## config.mk

```make
export PLATFORM = ihp-sg13g2
export DESIGN_NAME = ln_job_sequencer
export DESIGN_NICKNAME = d
export VERILOG_FILES = /design/src/rtl/ln_job_sequencer.sv
export SDC_FILE = /design/constraint.sdc
export NUM_CORES = 1
export LEC_CHECK = 0
export ABC_AREA = 1
export BUFFER_PORTS_ARGS = -buffer_cell sg13g2_buf_2
export CORE_UTILIZATION = 57
export DETAILED_ROUTE_END_ITERATION = 12
export GPL_TIMING_DRIVEN = 0
export PLACE_DENSITY = 0.82
export SLEW_MARGIN = 25
export SYNTH_ARGS = -nofsm -noshare
export SYNTH_HDL_FRONTEND = slang
export SYNTH_SLANG_ARGS = --single-unit
```

## constraint.sdc

```tcl
create_clock -name clk_clk -period 2.55 [get_ports clk_clk]
set_input_delay 0.51 -clock clk_clk [delete_from_list [all_inputs] [get_ports clk_clk]]
set_output_delay 0.51 -clock clk_clk [all_outputs]
set_load 0.02 [all_outputs]
```

## src/rtl/ln_job_sequencer.sv

```systemverilog
// ln_job_sequencer: FIFO-buffered job issuer for the maclaurin_box ln() engine.
// Queues x operands, issues one start pulse per job, holds x for the whole
// calculation, returns {ln, error, timeout} on a valid/ready slot, and turns
// a hung engine into a flagged result through a watchdog.
// Ports:
//   clk_clk, reset_reset          clock, async active-high reset
//   in_x/in_valid/in_ready        operand push (ready = FIFO not full)
//   out_ln/out_error/out_timeout  held result, qualified by out_valid
//   out_valid/out_ready           result handshake
//   box_x_export/box_start_export engine operand and start pulse
//   box_ln_export                 engine result
//   box_status_export             engine status {done, error}
//   busy, fifo_count              FSM activity and FIFO occupancy
module ln_job_sequencer #(
   parameter int FIFO_DEPTH = 4,
   parameter int TIMEOUT    = 63
) (
   input  logic                          clk_clk,
   input  logic                          reset_reset,
   input  logic [31:0]                   in_x,
   input  logic                          in_valid,
   output logic                          in_ready,
   output logic [31:0]                   out_ln,
   output logic                          out_error,
   output logic                          out_timeout,
   output logic                          out_valid,
   input  logic                          out_ready,
   output logic [31:0]                   box_x_export,
   output logic                          box_start_export,
   input  logic [31:0]                   box_ln_export,
   input  logic [1:0]                    box_status_export,
   output logic                          busy,
   output logic [$clog2(FIFO_DEPTH):0]   fifo_count
);

   localparam int AW = $clog2(FIFO_DEPTH);
   localparam int CW = AW + 1;

   typedef enum logic [1:0] {
      S_IDLE,
      S_START,
      S_WAIT_BUSY,
      S_WAIT_DONE
   } state_t;

   state_t            r_state;
   state_t            w_state_nxt;

   logic [31:0]       r_mem [FIFO_DEPTH];
   logic [AW-1:0]     r_wr_ptr;
   logic [AW-1:0]     r_rd_ptr;
   logic [CW-1:0]     r_count;

   logic [15:0]       r_timer;
   logic [15:0]       w_timer_inc;
   logic [31:0]       r_x;
   logic [31:0]       r_ln;
   logic              r_err;
   logic              r_to;
   logic              r_valid;

   logic              w_in_ready;
   logic              w_push;
   logic              w_pop;
   logic              w_cap;
   logic              w_cap_to;
   logic              w_waiting;
   logic              w_timeout;
   logic              w_done;

   assign w_done      = box_status_export[1];
   assign w_in_ready  = (r_count != CW'(FIFO_DEPTH));
   assign w_push      = in_valid & w_in_ready;
   assign w_waiting   = (r_state == S_WAIT_BUSY) ||
                        (r_state == S_WAIT_DONE);
   // The timer holds the number of wait cycles already spent; the watchdog
   // fires in the cycle that brings the count up to TIMEOUT.
   assign w_timer_inc = r_timer + 16'd1;
   assign w_timeout   = w_waiting && (w_timer_inc == 16'(TIMEOUT));

   always_comb begin
      w_state_nxt = r_state;
      w_pop       = 1'b0;
      w_cap       = 1'b0;
      w_cap_to    = 1'b0;
      unique case (r_state)
         S_IDLE: begin
            if ((r_count != '0) && !r_valid) begin
               w_pop       = 1'b1;
               w_state_nxt = S_START;
            end
         end
         S_START: begin
            w_state_nxt = S_WAIT_BUSY;
         end
         S_WAIT_BUSY: begin
            if (w_timeout) begin
               w_cap_to    = 1'b1;
               w_state_nxt = S_IDLE;
            end else if (!w_done) begin
               w_state_nxt = S_WAIT_DONE;
            end
         end
         S_WAIT_DONE: begin
            // Watchdog wins over a done arriving in the same cycle.
            if (w_timeout) begin
               w_cap_to    = 1'b1;
               w_state_nxt = S_IDLE;
            end else if (w_done) begin
               w_cap       = 1'b1;
               w_state_nxt = S_IDLE;
            end
         end
         default: begin
            w_state_nxt = S_IDLE;
         end
      endcase
   end

   always_ff @(posedge clk_clk or posedge reset_reset) begin
      if (reset_reset) begin
         r_state <= S_IDLE;
      end else begin
         r_state <= w_state_nxt;
      end
   end

   // Storage needs no reset: occupancy is tracked by the pointers.
   always_ff @(posedge clk_clk) begin
      if (w_push) begin
         r_mem[r_wr_ptr] <= in_x;
      end
   end

   always_ff @(posedge clk_clk or posedge reset_reset) begin
      if (reset_reset) begin
         r_wr_ptr <= '0;
         r_rd_ptr <= '0;
         r_count  <= '0;
      end else begin
         if (w_push) begin
            r_wr_ptr <= r_wr_ptr + AW'(1);
         end
         if (w_pop) begin
            r_rd_ptr <= r_rd_ptr + AW'(1);
         end
         unique case ({w_push, w_pop})
            2'b10:   r_count <= r_count + CW'(1);
            2'b01:   r_count <= r_count - CW'(1);
            default: r_count <= r_count;
         endcase
      end
   end

   always_ff @(posedge clk_clk or posedge reset_reset) begin
      if (reset_reset) begin
         r_timer <= '0;
      end else if (r_state == S_START) begin
         r_timer <= '0;
      end else if (w_waiting) begin
         r_timer <= w_timer_inc;
      end
   end

   always_ff @(posedge clk_clk or posedge reset_reset) begin
      if (reset_reset) begin
         r_x <= '0;
      end else if (w_pop) begin
         r_x <= r_mem[r_rd_ptr];
      end
   end

   always_ff @(posedge clk_clk or posedge reset_reset) begin
      if (reset_reset) begin
         r_ln    <= '0;
         r_err   <= 1'b0;
         r_to    <= 1'b0;
         r_valid <= 1'b0;
      end else if (w_cap_to) begin
         r_ln    <= '0;
         r_err   <= 1'b1;
         r_to    <= 1'b1;
         r_valid <= 1'b1;
      end else if (w_cap) begin
         r_ln    <= box_ln_export;
         r_err   <= box_status_export[0];
         r_to    <= 1'b0;
         r_valid <= 1'b1;
      end else if (r_valid && out_ready) begin
         r_valid <= 1'b0;
      end
   end

   assign in_ready         = w_in_ready;
   assign fifo_count       = r_count;
   assign out_ln           = r_ln;
   assign out_error        = r_err;
   assign out_timeout      = r_to;
   assign out_valid        = r_valid;
   assign box_x_export     = r_x;
   assign box_start_export = (r_state == S_START);
   assign busy             = (r_state != S_IDLE);

endmodule

```

# Word-level counts from Yosys, hierarchy flattened

Memories as Yosys holds them, arrays and structs flattened. A register that Yosys moved wholly into a read port is not among the register bits.
Index checks and enable logic that the tools add are counted.

Bitwise gates (word level): 1
Add/sub/neg operators: 5
Multiplexer cells: 27
Equality and inequality tests: 10
Reductions and logical operators: 14

Operators by type and width:

| cell                                                                | count |
|---|---|
| 32-bit 2-to-1 mux                                                   | 2 |
| 16-bit 2-to-1 mux                                                   | 2 |
| 16-bit by 1-bit adder with 16-bit output (second input constant)    | 1 |
| 16-bit by 6-bit == test with 1-bit output (second input constant)   | 1 |
| 1-bit 2-to-1 mux                                                    | 16 |
| 2-bit 2-to-1 mux                                                    | 5 |
| 3-bit != test (second input constant)                               | 3 |
| 2-bit case mux with 4 select lines                                  | 1 |
| 2-bit nonzero test                                                  | 4 |
| 2-bit == test (second input constant)                               | 3 |
| 3-bit case mux with 2 select lines                                  | 1 |
| 3-bit nonzero test                                                  | 2 |
| 2-bit by 1-bit adder with 2-bit output (second input constant)      | 2 |
| 2-bit by 1-bit == test with 1-bit output (second input constant)    | 2 |
| 3-bit by 1-bit adder with 3-bit output (second input constant)      | 1 |
| 1-bit logical AND                                                   | 3 |
| 3-bit AND reduction                                                 | 1 |
| 3-bit by 1-bit subtractor with 3-bit output (second input constant) | 1 |
| 2-bit zero test                                                     | 1 |
| 2-bit != test (second input constant)                               | 1 |
| 2-bit OR reduction                                                  | 1 |
| 1-bit AND                                                           | 1 |
| 1-bit zero test                                                     | 1 |
| 1-bit logical OR                                                    | 1 |

Memories kept: 1
Input bits: 70
Memory bits (writable): 128
Register bits after elaboration: 60

Memories:

| memory | depth | width | read ports | clocked after memory_dff | wr ports | RTL line | text |
|---|---|---|---|---|---|---|---|
| r_mem  | 4     | 32    | 1          | 1                        | 1        | 49       | `logic [31:0] r_mem [FIFO_DEPTH];` |

# Depth between registers and ports, before layout

Gate-level depths: netlist of run 1.

Depth after elaboration: 7
Mapped depth: 19

# Worst setup path before layout of run 1

No wires, ideal clock.

Path type: reg-to-reg
From: reg r_timer[0]
To: reg r_ln[0], in the netlist out_ln[0]
Arrival time: 1684 ps
Period minus slack after synthesis: 1805 ps
Library setup time: 122 ps
Stages on the path, launching flop included: 16
Setup slack: 745 ps
Cell sequence: dfrbpq_1 > nand2_2 > nor2_2 > nand4_1 > nor3_2 > nand3_1 > nor2_2 > nand3_1 > nand2_2 > nor2b_2 > nand3_1 > buf_8 > nand2_2 > buf_8 > buf_16 > o21ai_1

Word-level cells in the longest chain between the ends: 6
Elaborated cells on any way between the ends: 9

Ends and longest elaborated chain:

| what                                                           | RTL line | text |
|---|---|---|
| start: declaration                                             | 54       | `logic [15:0] r_timer;` |
| start signal: assignment                                       | 161      | `r_timer <= w_timer_inc;` |
| 16-bit by 1-bit adder with 16-bit output (*)                   | 78       | `assign w_timer_inc = r_timer + 16'd1;` |
| 16-bit by 6-bit == test with 1-bit output (*)                  | 79       | `assign w_timeout = w_waiting && (w_timer_inc == 16'(TIMEOUT));` |
| 1-bit logical AND (*)                                          | 79       |  |
| 1-bit 2-to-1 mux (on tied branches)                            | 97, 106  |  |
| 1-bit 2-to-1 mux (on tied branches)                            | --       |  |
| 32-bit 2-to-1 mux / 2-bit nonzero test (equally long branches) | --       |  |
| end signal: assignment                                         | 185      | `r_ln <= box_ln_export;` |
| end: declaration                                               | 57       | `logic [31:0] r_ln;` |

Every way passes the cells marked *; elsewhere a longest branch is shown, timed or not.
A chain may end at the register's enable or synchronous reset.

# Final worst setup path of run 1

From: reg r_timer[0]
To: reg r_ln[26], in the netlist out_ln[26]

The elaborated chain is that of the path after synthesis.

==> results.py, run 1 <==
metrics = {
    "place": {
        "portBuffers": 142,
        "dpl.hpwl_um": 29000,
        "place_area_um2": 20700,
        "place.gp.congestion": 0.486,
    },
    "synthesis": {
        "synth_seq_area_share_pct": 60.1,
        "avgSynthCellArea_um2": 17.0,
        "synthFlopType": "dfrbpq_1",
        "netlist_area_um2": 17900,
        "ys.warnings.count": 1,
        "synth_commonest_cells": "o21ai_1 (271), dfrbpq_1 (220), nand2_1 (173)",
        "yosys.area.top_type": "dfrbpq_1",
        "post-synth-top-count-cell": "o21ai_1",
        "ys_ff_latch": 220,
        "syn-instance-count": 1056,
        "yosys-top-cells-area": "dfrbpq_1 (60%), o21ai_1 (14%), nand2_1 (7.0%)",
        "synth_top_area_share_pct": 60.1,
        "synth_cell_types": 26,
    },
    "worst_hold_path": {
        "hold_class": "flop to flop",
        "min_from": "r_wr_ptr[0]",
    },
    "cts": {
        "clockBufferDepth": 3,
        "clk_pin_slew_ns": 0.03,
        "clock-sinks": 220,
        "clkLatencyLatePin_ns": 0.30,
        "cts-root-buf": "buf_8",
        "htree_levels": 2,
        "numCtsBuffers": 33,
        "cts_tree": "built",
    },
    "worst_setup_path": {
        "cp.required_ns": 2.72,
        "start_kind": "flop",
        "arrival_ns": 2.52,
        "crit_fanout": 8,
        "path_class": "flop to flop",
        "crit_path_end_kind": "flop",
        "rr_startpoint": "r_timer[0]",
        "critPathLaunch": "r_timer[0]",
    },
    "grt": {
        "track_usage_pct": 11.1,
        "grt_pass1_vias": 8487,
        "grt_max_degree": 9,
        "antenna_found_initial": 0,
        "grt_pass1_wl_um": 58700,
        "overflow": 0,
    },
    "drt": {
        "drt_iter0_drc": 472,
        "vias": 8404,
        "first_pass_iters": 5,
        "ant_nets": 0,
        "vias_per_cell": 5.82,
        "wl_per_cell_um": 26.5,
        "metal3_length_um": 15900,
        "drt-metal2-wl_um": 20300,
        "drt_wl_total_um": 38300,
        "drc": 0,
        "wl_metal4_um": 1990,
    },
    "pwr": {
        "leakage_nw": 692,
        "peakVddDrop_uv": 9970,
        "powerDensity_nw_per_um2": 625,
        "finalPower_mw": 13.9,
        "seqPwrFrac_pct": 52.5,
        "power.switching_mw": 3.86,
        "internal_power_mw": 10.0,
        "pwr-share-clk_pct": 19.5,
        "swShare_pct": 27.8,
        "p_comb_share_pct": 27.9,
    },
    "cells_and_area": {
        "area.growth.synth_to_final_pct": 23.6,
        "final_layout_size_suffix_gt1_share_pct": 13.7,
        "antenna_cells": 0,
        "design_area_um2": 22200,
        "fin_nets": 1514,
    },
    "sta": {
        "rsz0062_at_grt": "no",
        "whs_ns": 0.282,
        "max_freq_mhz": 424,
        "setup-violations-final": 0,
        "finalCritPeriodShare_pct": 92.5,
        "fin_crit_ns": 2.36,
        "tightest_slew_ns": 0.289,
        "drv_slew": 0,
        "hold_viol_final": 0,
        "skew_ns": 0.00985,
        "slew_headroom_pct": 88.5,
        "drv_fanout": 0,
    },
    "floorplan": {
        "row_count": 46,
        "die_x_um": 212,
        "taps": 0,
        "dieHeight_um": 212,
        "core_um2": 30800,
        "start_util_pct": 58.2,
        "die_area_um2": 45100,
        "io_pins": 143,
    },
    "flow_run": {
        "maxCapViolations": 0,
    },
    "run_status": {
        "outcome": "complete, no violations",
    },
}
[through the flow]
stage	util (%)	setup TNS, ns	cells	worst slack [ns]
floorplan	-	0	1183	0.244
global placement	65.4	-43.36	1325	-0.500
detailed placement	67.3	0	1404	0.114
CTS	71.8	0	1438	0.0503
global route	72.0	0	1443	0.0114
finish	72.0	0	1443	0.191
[power groups by stage]
stage	combinational [mW]	sequential, mW	clock (mW)
after floorplan	2.16	7.47	0
after global placement	3.50	7.26	0
after detailed placement	3.81	7.30	0
after global routing	4.29	7.38	2.82
final	3.87	7.28	2.71
after CTS	3.87	7.28	2.71
[logic make-up (layout without fill, tap and decap cells)]
family | after synthesis | count (layout) | share of synthesized area, %
simple gates | 288 | 288 | 12.5
buf+inv | 189 | 449 | 7.25
other cells | 1 | 128 | 0.0405
mux | 32 | 32 | 3.24
xor+xnor | 13 | 13 | 1.05
compound gates | 313 | 313 | 15.9
flops | 220 | 220 | 60.1
[cell usage in the layout (no fill, tap or decap), drive strengths merged]
| cell | Yosys | routed |
|---|---|---|
| nand2b | 2 | 2 |
| xnor2 | 10 | 10 |
| a21o | 1 | 1 |
| nand4 | 3 | 3 |
| inv | 123 | 124 |
| nand3 | 45 | 45 |
| and2 | 2 | 2 |
| nor2 | 51 | 51 |
| a21oi | 40 | 40 |
| nor3 | 3 | 3 |
| o21ai | 271 | 271 |
| nor2b | 5 | 5 |
| a22oi | 1 | 1 |
| nand2 | 177 | 177 |
| buf | 66 | 325 |
| mux2 | 32 | 32 |
| xor2 | 3 | 3 |
| tiehi | 1 | 128 |
| dfrbpq | 220 | 220 |
[what timing repair did]
action	4_1_cts	5_1_grt
setup buffers	0	5
endpoints found under the setup margin	0	26
resized for setup	0	5
hold buffers	0	0
[sequential cells by signal, summed over array words and instances, names as in the netlist, 2 cells and up]
signal        count
box_x_export     32
r_state           2
r_wr_ptr          2
r_rd_ptr          2
r_mem           128
fifo_count        3
r_timer          16
out_ln           32
[layer usage]
layer   vias to the layer above  share of wire [%]  global-route usage [%]
Metal1                     4283                  -                       -
Metal3                      267                 42                    16.5
Metal2                     3850                 53                    28.8
Metal5                        -               0.12                       0
Metal4                        4                5.2                   0.470
[worst max-delay path, stage by stage (launching register included)]
cell,delay [ns]
dfrbpq_2,0.21
nand2_2,0.09
nor2_2,0.10
nand4_1,0.16
buf_2,0.14
nor3_2,0.10
nand3_1,0.17
nor2_2,0.09
nand3_1,0.14
xor2_1,0.17
nand3_1,0.15
buf_8,0.11
buf_2,0.12
nand2_2,0.05
buf_8,0.11
buf_16,0.07
buf_2,0.12
o21ai_1,0.11
[final timing paths]
kind	end	slack, ns	depth (start not counted)
worst max-delay path	out_ln[26]	0.19	17
worst min-delay path	r_wr_ptr[0]	0.28	1
worst max register to register	out_ln[26]	0.19	17
worst min register to register	r_wr_ptr[0]	0.28	1
max in group asynchronous	box_x_export[28]	1.11	6
min in group asynchronous	r_wr_ptr[0]	0.74	4
[final cells by class]
| cell class | count | area, um^2 |
|---|---|---|
| Buffer | 66 | 631 |
| Multi-Input combinational cell | 646 | 5850 |
| Clock buffer | 33 | 1390 |
| Clock inverter | 1 | 10.9 |
| Fill cell | 1360 | 8630 |
| Sequential cell | 220 | 10800 |
| Inverter | 123 | 670 |
| Timing Repair Buffer | 226 | 1910 |
| Tie cell | 128 | 929 |
Power figures use the tool's default switching activity.
==> inputs of run 2 (changes only) <==
--- a/config.mk
+++ b/config.mk
@@ -7,10 +7,10 @@
 export LEC_CHECK = 0
 export ABC_AREA = 1
 export BUFFER_PORTS_ARGS = -buffer_cell sg13g2_buf_2
-export CORE_UTILIZATION = 57
+export CORE_UTILIZATION = 52
 export DETAILED_ROUTE_END_ITERATION = 12
 export GPL_TIMING_DRIVEN = 0
-export PLACE_DENSITY = 0.82
+export PLACE_DENSITY = 0.76
 export SLEW_MARGIN = 25
 export SYNTH_ARGS = -nofsm -noshare
 export SYNTH_HDL_FRONTEND = slang
==> run 2 against run 1 <==
Effect of this change: sequential share of layout area is 0.059 points higher; core utilization is 6.1 points lower; largest cell class unchanged; worst setup slack lost 0.078 ns.
==> results.py, run 2 (synthesis results as in run 1) <==
metrics = {
    "run_status": {
        "outcome": "complete, no violations",
    },
    "cts": {
        "numCtsBuffers": 33,
        "cts_setup_buffers": 0,
        "cts-root-buf": "buf_8",
        "htree_levels": 2,
        "cts_tree": "built",
        "clock-sinks": 220,
        "clockBufferDepth": 3,
        "post_cts_resized": 0,
        "clk_pin_slew_ns": 0.03,
        "clkLatencyLatePin_ns": 0.30,
        "ctsHoldBuffers": 0,
    },
    "floorplan": {
        "row_count": 48,
        "die_area_um2": 48700,
        "core_um2": 33600,
        "taps": 0,
        "dieHeight_um": 221,
        "start_util_pct": 53.4,
        "die_x_um": 221,
        "io_pins": 143,
    },
    "place": {
        "place_area_um2": 20700,
        "dpl.hpwl_um": 29200,
        "place.gp.congestion": 0.476,
        "portBuffers": 142,
        "dp_cells": 1404,
    },
    "cells_and_area": {
        "final_layout_size_suffix_gt1_share_pct": 13.4,
        "final_common_cell": "o21ai_1",
        "final_cell_mix": "o21ai_1 (271), dfrbpq_1 (220), nand2_1 (173)",
        "layout.cells.non_filler": 1440,
        "antenna_cells": 0,
        "fill_cells": 1655,
        "regMostFlops": "r_mem",
        "fin_nets": 1511,
        "largest_reg_flops": 128,
        "design_area_um2": 22100,
        "multi_input_area_um2": 5850,
        "area.growth.synth_to_final_pct": 23.4,
        "regArea_um2": 10800,
        "final_util_pct": 65.8,
    },
    "worst_hold_path": {
        "min_to": "r_rd_ptr[1]",
        "hold_class": "flop to flop",
        "worstHoldPathCells": 1,
        "min_from": "r_rd_ptr[1]",
    },
    "sta": {
        "whs_ns": 0.281,
        "max_freq_mhz": 410,
        "fin_crit_ns": 2.44,
        "setup-tns-final_ns": 0,
        "skew_ns": 0.00889,
        "drv_slew": 0,
        "hold_viol_final": 0,
        "slew_headroom_pct": 88.6,
        "drv_fanout": 0,
        "setup-violations-final": 0,
        "finalCritPeriodShare_pct": 95.6,
        "tightest_slew_ns": 0.285,
    },
    "worst_setup_path": {
        "r2r_cells": 18,
        "path_class": "flop to flop",
        "crit_fanout": 8,
        "start_kind": "flop",
        "rr_startpoint": "r_timer[0]",
        "crit_path_end_kind": "flop",
        "arrival_ns": 2.60,
        "r2r-end": "out_ln[27]",
        "cp.required_ns": 2.72,
        "r2r_slack_ns": 0.11,
    },
    "drt": {
        "ant_nets": 0,
        "first_pass_iters": 5,
        "drc": 0,
        "vias_per_cell": 5.65,
        "vias": 8139,
        "drt_wl_total_um": 37300,
        "wl_per_cell_um": 25.9,
        "drt_iter0_drc": 389,
    },
    "flow_run": {
        "maxCapViolations": 0,
    },
    "grt": {
        "grt_util_metal4_pct": 0.316,
        "track_usage_pct": 10.0,
        "grt_use_metal3_pct": 15.4,
        "grt_util_metal2_pct": 25.4,
        "overflow": 0,
        "grt_max_degree": 9,
        "grt_pass1_vias": 8390,
        "top_usage_layer": "Metal2",
        "antenna_found_initial": 0,
        "grt_pass1_wl_um": 57400,
    },
    "pwr": {
        "powerDensity_nw_per_um2": 624,
        "peakVddDrop_uv": 9450,
        "leakage_nw": 854,
    },
}
-- run 2: layout make-up --
| cell class | count | share of cell area (%) |
|---|---|---|
| tie cells | 128 | 4.20 |
| repair buffers | 223 | 8.48 |
| multi-input cells | 646 | 26.4 |
| flip-flops and latches | 220 | 48.7 |
| clock inverters | 1 | 0.0492 |
| inverters | 123 | 3.02 |
| plain buffers | 66 | 2.85 |
| clock buffers | 33 | 6.27 |
-- run 2: metrics by stage --
stage / worst slack [ns] / power (mW)
6_report: 0.113 / 13.8
5_1_grt: -0.0133 / 14.5
4_1_cts: 0.0693 / 13.8
3_5_place_dp: 0.0764 / 11.1
3_3_place_gp: -0.520 / 10.8
2_1_floorplan: 0.244 / 9.63
-- run 2: power breakdown --
| group | total (mW) | switching [mW] | internal [mW] |
|---|---|---|---|
| sequential | 7.28 | 0.494 | 6.78 |
| combinational | 3.82 | 2.34 | 1.48 |
| clock | 2.71 | 0.974 | 1.73 |
-- run 2: how the worst max path moves through the flow --
stage | from | to | slack, ns
final | r_timer[0] | out_ln[27] | 0.11
after global routing | r_timer[0] | out_ln[27] | -0.01
after CTS | r_timer[0] | out_ln[11] | 0.07
after detailed placement | r_timer[0] | out_ln[11] | 0.08
after global placement | reset_reset | box_x_export[7] | -0.52
after floorplan | reset_reset | box_x_export[0] | 0.24
-- run 2: layer usage --
metal	part of all wire, %	vias to the layer above	wire length, um
Metal1	-	4267	-
Metal2	54	3696	20300
Metal3	43	176	15900
Metal4	3.1	0	1150
Metal5	0	-	0
-- run 2: critical path: stages (launching register included) --
cell and delay [ns]:
dfrbpq_1 0.22, nand2_2 0.09, nor2_2 0.09, nand4_1 0.13, buf_2 0.12, nor3_2 0.10, nand3_1 0.19, nor2_2 0.10
nand3_1 0.14, nand2_2 0.07, nor2b_2 0.12, nand3_1 0.12, buf_8 0.11, buf_1 0.16, nand2_2 0.07, buf_8 0.11
buf_16 0.07, buf_1 0.17, o21ai_1 0.11
